`config.mk`:
```
export PLATFORM = asap7
export DESIGN_NAME = seven_seg_scan_ctrl
export DESIGN_NICKNAME = d
export VERILOG_FILES = /design/src/rtl/seven_seg_pkg.sv /design/src/rtl/seven_seg_tick_gen.sv /design/src/rtl/seven_seg_scan_ctrl.sv
export SDC_FILE = /design/constraint.sdc
export NUM_CORES = 1
export LEC_CHECK = 0
export BUFFER_PORTS_ARGS = -buffer_cell BUFx3_ASAP7_75t_R
export CELL_PAD_IN_SITES_DETAIL_PLACEMENT = 1
export CELL_PAD_IN_SITES_GLOBAL_PLACEMENT = 2
export CORE_MARGIN = 1
export CORE_UTILIZATION = 37
export CORNER = TC
export DETAILED_ROUTE_END_ITERATION = 7
export GPL_TIMING_DRIVEN = 0
export PLACE_DENSITY = 0.85
export SYNTH_ARGS = -nofsm -noshare
export SYNTH_HDL_FRONTEND = slang
export SYNTH_SLANG_ARGS = --single-unit
```
`constraint.sdc`:
```
# times in ps, capacitances in fF
create_clock -name clk -period 440 [get_ports clk]
set_input_delay 88 -clock clk [delete_from_list [all_inputs] [get_ports clk]]
set_output_delay 88 -clock clk [all_outputs]
set_load 5 [all_outputs]
```
`src/rtl/seven_seg_pkg.sv`:
```
// Shared constants, scan-phase encoding and anode decode for the
// multiplexed four-digit seven-segment scan controller.
package seven_seg_pkg;

  localparam int         NUM_DIGITS = 4;
  localparam logic [7:0] SEG_BLANK  = 8'hFF;
  localparam logic [3:0] ANODE_OFF  = 4'hF;
  localparam int         PWM_STEPS  = 16;

  typedef enum logic [1:0] {
    BLANK,
    ON,
    OFF
  } scan_state_t;

  function automatic logic [3:0] anode_decode(input logic [1:0] idx);
    anode_decode = ~(4'b0001 << idx);
  endfunction

endpackage

```
`src/rtl/seven_seg_tick_gen.sv`:
```
// PWM sub-tick prescaler: one-cycle tick every TICK_CYCLES enabled cycles,
// restarted on reset and at each slot boundary.
module seven_seg_tick_gen #(
  parameter int TICK_CYCLES = 2
) (
  input  logic clk,
  input  logic rst,
  input  logic clr,
  input  logic en,
  output logic tick
);

  localparam int            TW        = $clog2(TICK_CYCLES + 1);
  localparam logic [TW-1:0] TICK_LAST = TW'(TICK_CYCLES - 1);

  logic [TW-1:0] cnt;

  always_ff @(posedge clk) begin
    if (rst || clr) begin
      cnt <= '0;
    end else if (en) begin
      if (cnt == TICK_LAST) cnt <= '0;
      else                  cnt <= cnt + TW'(1);
    end
  end

  assign tick = en && (cnt == TICK_LAST);

endmodule

```
`src/rtl/seven_seg_scan_ctrl.sv`:
```
// Four-digit seven-segment scan scheduler: blank/on/off slot FSM with PWM
// brightness and a double-buffered pattern write port swapped at frame ends.
module seven_seg_scan_ctrl
  import seven_seg_pkg::*;
#(
  parameter int TICK_CYCLES  = 2,
  parameter int BLANK_CYCLES = 3
) (
  input  logic        clk,
  input  logic        rst,
  input  logic        wr_valid,
  output logic        wr_ready,
  input  logic [31:0] wr_data,
  input  logic [3:0]  brightness,
  input  logic [3:0]  digit_en,
  output logic [7:0]  seg_out,
  output logic [3:0]  anode,
  output logic        frame_done
);

  localparam int            SLOT       = BLANK_CYCLES + PWM_STEPS * TICK_CYCLES;
  localparam int            SW         = $clog2(SLOT);
  localparam logic [SW-1:0] SLOT_LAST  = SW'(SLOT - 1);
  localparam logic [SW-1:0] BLANK_LAST = SW'(BLANK_CYCLES - 1);
  localparam logic [1:0]    DIGIT_LAST = 2'(NUM_DIGITS - 1);

  scan_state_t   state;
  logic [SW-1:0] slot_cnt;
  logic [1:0]    digit;
  logic [3:0]    pwm_cnt;
  logic [3:0]    bright_q;
  logic [3:0]    en_q;
  logic [31:0]   active;
  logic [31:0]   pending;
  logic          pending_valid;
  logic          tick;
  logic          slot_last;
  logic          wr_fire;

  assign slot_last = (slot_cnt == SLOT_LAST);
  assign wr_ready  = ~pending_valid & ~rst;
  assign wr_fire   = wr_valid & wr_ready;

  seven_seg_tick_gen #(
    .TICK_CYCLES(TICK_CYCLES)
  ) u_tick_gen (
    .clk (clk),
    .rst (rst),
    .clr (slot_last),
    .en  (state != BLANK),
    .tick(tick)
  );

  // Each edge emits the outputs for the slot cycle held in slot_cnt/state,
  // then advances those registers to the following cycle.
  always_ff @(posedge clk) begin
    if (rst) begin
      state         <= BLANK;
      slot_cnt      <= '0;
      digit         <= 2'd0;
      pwm_cnt       <= 4'd0;
      bright_q      <= 4'd0;
      en_q          <= 4'd0;
      active        <= 32'hFFFF_FFFF;
      pending_valid <= 1'b0;
      anode         <= ANODE_OFF;
      seg_out       <= SEG_BLANK;
      frame_done    <= 1'b0;
    end else begin
      anode      <= ANODE_OFF;
      seg_out    <= SEG_BLANK;
      frame_done <= 1'b0;

      if (slot_cnt == '0) begin
        bright_q <= brightness;
        en_q     <= digit_en;
      end

      slot_cnt <= slot_last ? '0 : slot_cnt + SW'(1);

      if (tick && pwm_cnt != 4'hF) pwm_cnt <= pwm_cnt + 4'd1;

      case (state)
        BLANK: begin
          if (slot_cnt == BLANK_LAST) begin
            state   <= ON;
            pwm_cnt <= 4'd0;
          end
        end
        ON: begin
          if (en_q[digit]) begin
            anode   <= anode_decode(digit);
            seg_out <= active[{digit, 3'b000} +: 8];
          end
          if (tick && pwm_cnt == bright_q && bright_q != 4'hF) state <= OFF;
        end
        OFF: begin
        end
        default: state <= BLANK;
      endcase

      if (slot_last) begin
        state      <= BLANK;
        pwm_cnt    <= 4'd0;
        digit      <= (digit == DIGIT_LAST) ? 2'd0 : digit + 2'd1;
        frame_done <= (digit == DIGIT_LAST);
      end

      // The swap lands on the edge that closes the frame_done cycle, so a
      // write accepted on that same edge waits for the next frame.
      if (frame_done && pending_valid) begin
        active        <= pending;
        pending_valid <= 1'b0;
      end

      if (wr_fire) pending_valid <= 1'b1;
    end
  end

  always_ff @(posedge clk) begin
    if (wr_fire) pending <= wr_data;
  end

endmodule

```
Yosys cells after proc, flatten, opt, wreduce, memory -nomap -nowiden
Index checks and enable logic that the tools add are counted.
Widths: inputs -> output; s select.
{"block": "totals", "regBits": 102, "latchBits": 0, "mem_bits_rw": 0, "mem_bits_ro": 0, "output_inout_bits": 14, "wordCells": 66, "memories": 0}
{"block": "classes", "add_sub_neg": 4, "n_mul": 0, "n_div": 0, "n_lt_le_gt_ge": 1, "eq_ne": 11, "shift": 2, "muxes": 12, "bitwise_logic": 9, "reduce_logical": 14}
{"operator": "$shiftx 32x6->8", "count": 1}
{"operator": "$mux 4", "count": 3}
{"operator": "$mux 2", "count": 4}
{"operator": "$ne 4x4->1 const B", "count": 2}
{"operator": "$add 6x1->6 const B", "count": 1}
{"operator": "$eq 6x2->1 const B", "count": 1}
{"operator": "$eq 6x6->1 const B", "count": 1}
{"operator": "$logic_not 6->1", "count": 1}
{"operator": "$not 1->1", "count": 6}
{"operator": "$pmux 2 s3", "count": 1}
{"operator": "$logic_and 1x1->1", "count": 5}
{"operator": "$add 2x1->2 const B", "count": 2}
{"operator": "$add 4x1->4 const B", "count": 1}
{"operator": "$eq 2x1->1 const B", "count": 2}
{"operator": "$eq 2x2->1 const B", "count": 2}
{"operator": "$eq 4x4->1", "count": 1}
{"operator": "$ne 2x2->1 const B", "count": 2}
{"operator": "$not 4->4", "count": 1}
{"operator": "$reduce_bool 2->1", "count": 2}
{"operator": "$reduce_or 2->1", "count": 2}
{"operator": "$shl 1x2->4 const A", "count": 1}
{"operator": "$lt 2x3->1 const B", "count": 1}
{"operator": "$mux 1", "count": 3}
{"operator": "$reduce_and 3->1", "count": 1}
{"operator": "5 further kinds", "count": 6}

Depth between registers and ports, before layout
{"block": "depth", "depth_word": 6, "mapped_depth": 7, "ltp_nobuf": 4}

Hierarchy
From an unflattened synthesis, not the netlist that was laid out.
{"block": "hier_totals", "cells_unflattened": 471, "area_unflattened_um2": 62.257}
{"module": "seven_seg_scan_ctrl", "n_inst": 1, "cells_each": 461, "area_each_um2": 60.988, "seq_area_each_um2": 29.160}
{"module": "seven_seg_tick_gen", "n_inst": 1, "cells_each": 10, "area_each_um2": 1.268, "seq_area_each_um2": 0.583}

Worst setup path before layout
No wires, ideal clock.
{"block": "synth_path", "path_type": "in2out", "start": "input port rst", "end": "output port wr_ready", "arrival_ps": 175.3, "required_ps": 352.0, "path_slack_ps": 176.7, "path_stages": 4, "path_cell_list": "BUFx6f > INVx3 > BUFx2 > AND2x2"}
{"block": "synth_via", "elab_chain_cells": 2}
{"item": "start: declaration", "line": "seven_seg_scan_ctrl.sv:10", "text": "input logic rst,"}
{"item": "$not 1->1", "line": "seven_seg_scan_ctrl.sv:41", "text": "assign wr_ready = ~pending_valid & ~rst;"}
{"item": "$and 1x1->1", "line": "seven_seg_scan_ctrl.sv:41"}
{"item": "end: declaration", "line": "seven_seg_scan_ctrl.sv:12", "text": "output logic wr_ready,"}
Every way passes these cells.

Final worst setup path
Same ends and word-level chain as after synthesis.

==> results.py <==
metrics = {
    "outcome": {
        "status": "finished, final reports clean",
    },
    "min_path": {
        "whs_endpoint": "pending[4]",
        "min_from": "wr_data[4]",
        "whs_path_depth": 2,
        "hold_class": "in -> reg",
    },
    "drt": {
        "ant_nets": 0,
        "vias": 3714,
        "detail_route.wirelength_um": 1070,
        "m2_length_um": 467,
        "routed-wl-m4_um": 55,
        "wl_per_cell_um": 1.71,
        "viasPerCell": 5.95,
        "drc": 0,
        "routed-wl-m3_um": 501,
        "drt-initial-drc-count": 87,
        "drtPass1Iterations": 2,
    },
    "setup_path": {
        "crit_family": "buffers and inverters",
        "critPathLaunchType": "primary input",
        "regToRegStartpoint": "slot_cnt[0]",
        "reg2reg_setup_slack_ps": 199,
        "cp_slowest_cell": "BUFx2",
        "worst-path-buf-inv": 4,
        "path_cells": "BUFx6f > INVx3 > BUFx2 > AND2x2 > BUFx3",
        "path_class": "in -> out",
        "critPathMaxFanout": 10,
        "cpPeakStageDelay_ps": 32,
        "rr_endpoint": "bright_q[2]",
        "worstSetupEndpointType": "output pin",
        "r2r_cells": 5,
        "critPathArrivalTime_ps": 205,
        "worstPathRequired_ps": 352,
    },
    "global_routing": {
        "grt_first_pass_wirelength_um": 1790,
        "grt_overflow_total": 0,
        "grt_pass1_vias": 3869,
        "grtUsageTotal_pct": 6.10,
        "grt_start_max_net_pins": 17,
    },
    "timing": {
        "rsz0062_at_grt": "false",
        "hold_violations": 0,
        "finClkSkew_ps": 6.01,
        "fin_tns_setup_ps": 0,
        "min_period_ps": 293,
        "setup_violations": 0,
        "tightest_slew_ps": 65.5,
        "fin_hold_ws_ps": 35.5,
        "fin_ws_ps": 147,
        "relSlewSlack_pct": 79.5,
        "fin_crit_sh_pct": 66.6,
        "slew_viol_final": 0,
        "fmax_ghz": 3.41,
    },
    "synth": {
        "synth_area_per_cell_um2": 0.136,
        "yosys.area.top_type": "DFFHQNx1",
        "seq_area_frac_synth_pct": 47.8,
        "synth_seq_cells": 102,
        "syn_inst": 459,
        "syn_area_um2": 62.3,
        "syn-num-nets": 502,
        "yosys.cell_types.count": 32,
        "netlist.area_leader.share_pct": 47.8,
        "ys_warn_count": 1,
        "synthTopCellsByArea": "DFFHQNx1 (48%), NAND2x1 (13%), AO21x1 (9.3%)",
    },
    "pwr": {
        "swShare_pct": 22.8,
        "p_per_area_nw_per_um2": 8170,
        "p_sw_w": 0.000135,
        "share_clk_of_total_power_pct": 34.5,
        "intPower_w": 0.000456,
        "p_leak_nw": 68.0,
        "irDropWorstVdd_v": 0.00213,
        "power_frac_seq_pct": 54.1,
        "p_comb_share_pct": 11.4,
    },
    "floorplan": {
        "coreArea_um2": 164,
        "initial_core_util_pct": 38.0,
        "die-area_um2": 224,
        "placementRows": 47,
        "fp.dieH_um": 15.0,
        "dieWidth_um": 15.0,
        "io_pins": 57,
    },
    "clock_network": {
        "clk-insertion-delay-late_ps": 68,
        "root_buffer": "BUFx4",
        "post-cts-setup-buffers": 0,
        "htreeDepth": 3,
        "postCtsHoldBufs": 0,
        "clock_path_buffers": 2,
        "cts.repair.resized": 0,
        "cts_made_buffers": 9,
        "cts_num_sinks": 102,
        "tritoncts": "done",
        "clk_pin_slew_ps": 31,
    },
    "layout": {
        "antennaDiodeCount": 0,
        "regArea_um2": 29.7,
        "final_util_pct": 44.2,
        "nets": 568,
        "layout-drive-gt1-share_pct": 29.1,
        "mostFrequentLayoutCells": "DFFHQNx1 (102), NAND2x1 (94), AO21x1 (66)",
        "final_common_cell": "DFFHQNx1",
        "multi_input_area_um2": 27.7,
        "nFillCells": 1040,
        "syn_to_final_growth_pct": 16.3,
    },
    "placed_design": {
        "port_buffers": 55,
        "gp_congestion": 0.547,
        "dpl.hpwl_um": 825,
        "place_ws_ps": 147,
    },
    "run": {
        "cap_violations": 0,
    },
}
[flip-flops by register name, indices dropped and copies added, names as in the netlist]
register        count
active             32
anode               4
bright_q            4
digit               2
en_q                4
frame_done          1
pending            32
pending_valid       1
pwm_cnt             4
seg_out             8
slot_cnt            6
state               2
u_tick_gen.cnt      2
[worst max-delay path by stage]
stage / start / to / slack [ps] / depth (start not counted)
4_1_cts: rst / wr_ready / 146 / 5
3_3_place_gp: rst / wr_ready / 147 / 5
3_5_place_dp: rst / wr_ready / 147 / 5
2_1_floorplan: rst / wr_ready / 177 / 4
5_1_grt: rst / wr_ready / 141 / 5
6_report: rst / wr_ready / 147 / 5
[cell families after synthesis]
| family | after synthesis | synth area share (%) |
|---|---|---|
| simple gates | 178 | 26.1 |
| compound gates | 103 | 16.1 |
| flops | 102 | 47.8 |
| buf+inv | 67 | 7.75 |
| xor+xnor | 9 | 2.34 |
[worst register-to-register path: stages, from the launching register on]
cell      delay [ps]
DFFHQNx1          76
AND4x2            55
NAND3x2           23
BUFx4f            35
NAND2x1           13
OA211x2           28
[through the flow]
| step | instances | area [µm²] | total power [W] |
|---|---|---|---|
| 2_1_floorplan | 459 | 62.3 | 0.000384 |
| 3_3_place_gp | 608 | 69.8 | 0.000399 |
| 3_5_place_dp | 608 | 69.8 | 0.000400 |
| 4_1_cts | 624 | 72.4 | 0.000596 |
| 5_1_grt | 624 | 72.4 | 0.000607 |
| 6_report | 624 | 72.4 | 0.000591 |
[final cells by class]
class                      instances  area share, %
sequential                       102           41.1
multi-input combinational        290           38.3
timing repair buffer              55           6.64
buffer                            29           4.33
tap                               94           3.78
clock buffer                      15           3.42
inverter                          38           2.34
clock inverter                     1          0.141
[synth_stat cells (all sizes together)]
library cell,count
AND2,5
AND3,7
AND4,4
AND5,2
AO21,66
AOI21,3
BUF,29
DFFHQN,102
INV,38
NAND2,94
NAND3,2
NOR2,42
NOR3,2
OA21,4
OA211,27
OAI21,3
OR2,4
OR3,14
OR4,2
XNOR2,8
XOR2,1
[routing by layer]
metal	global-route usage, %	part of all wire [%]	vias up
M7	0	0	-
M6	0	0	0
M5	2.38	3.8	0
M4	2.10	5.2	38
M3	11.8	47	119
M2	13.6	44	1942
M1	-	-	1615
[power by group through the flow]
stage               Combinational [W]  Clock [W]  Sequential (W)
finish                      0.0000675   0.000204        0.000320
global route                0.0000711   0.000214        0.000321
CTS                         0.0000683   0.000207        0.000320
detailed placement          0.0000680          0        0.000332
global placement            0.0000669          0        0.000332
floorplan                   0.0000546          0        0.000330
(Power assumes the default switching activity.)
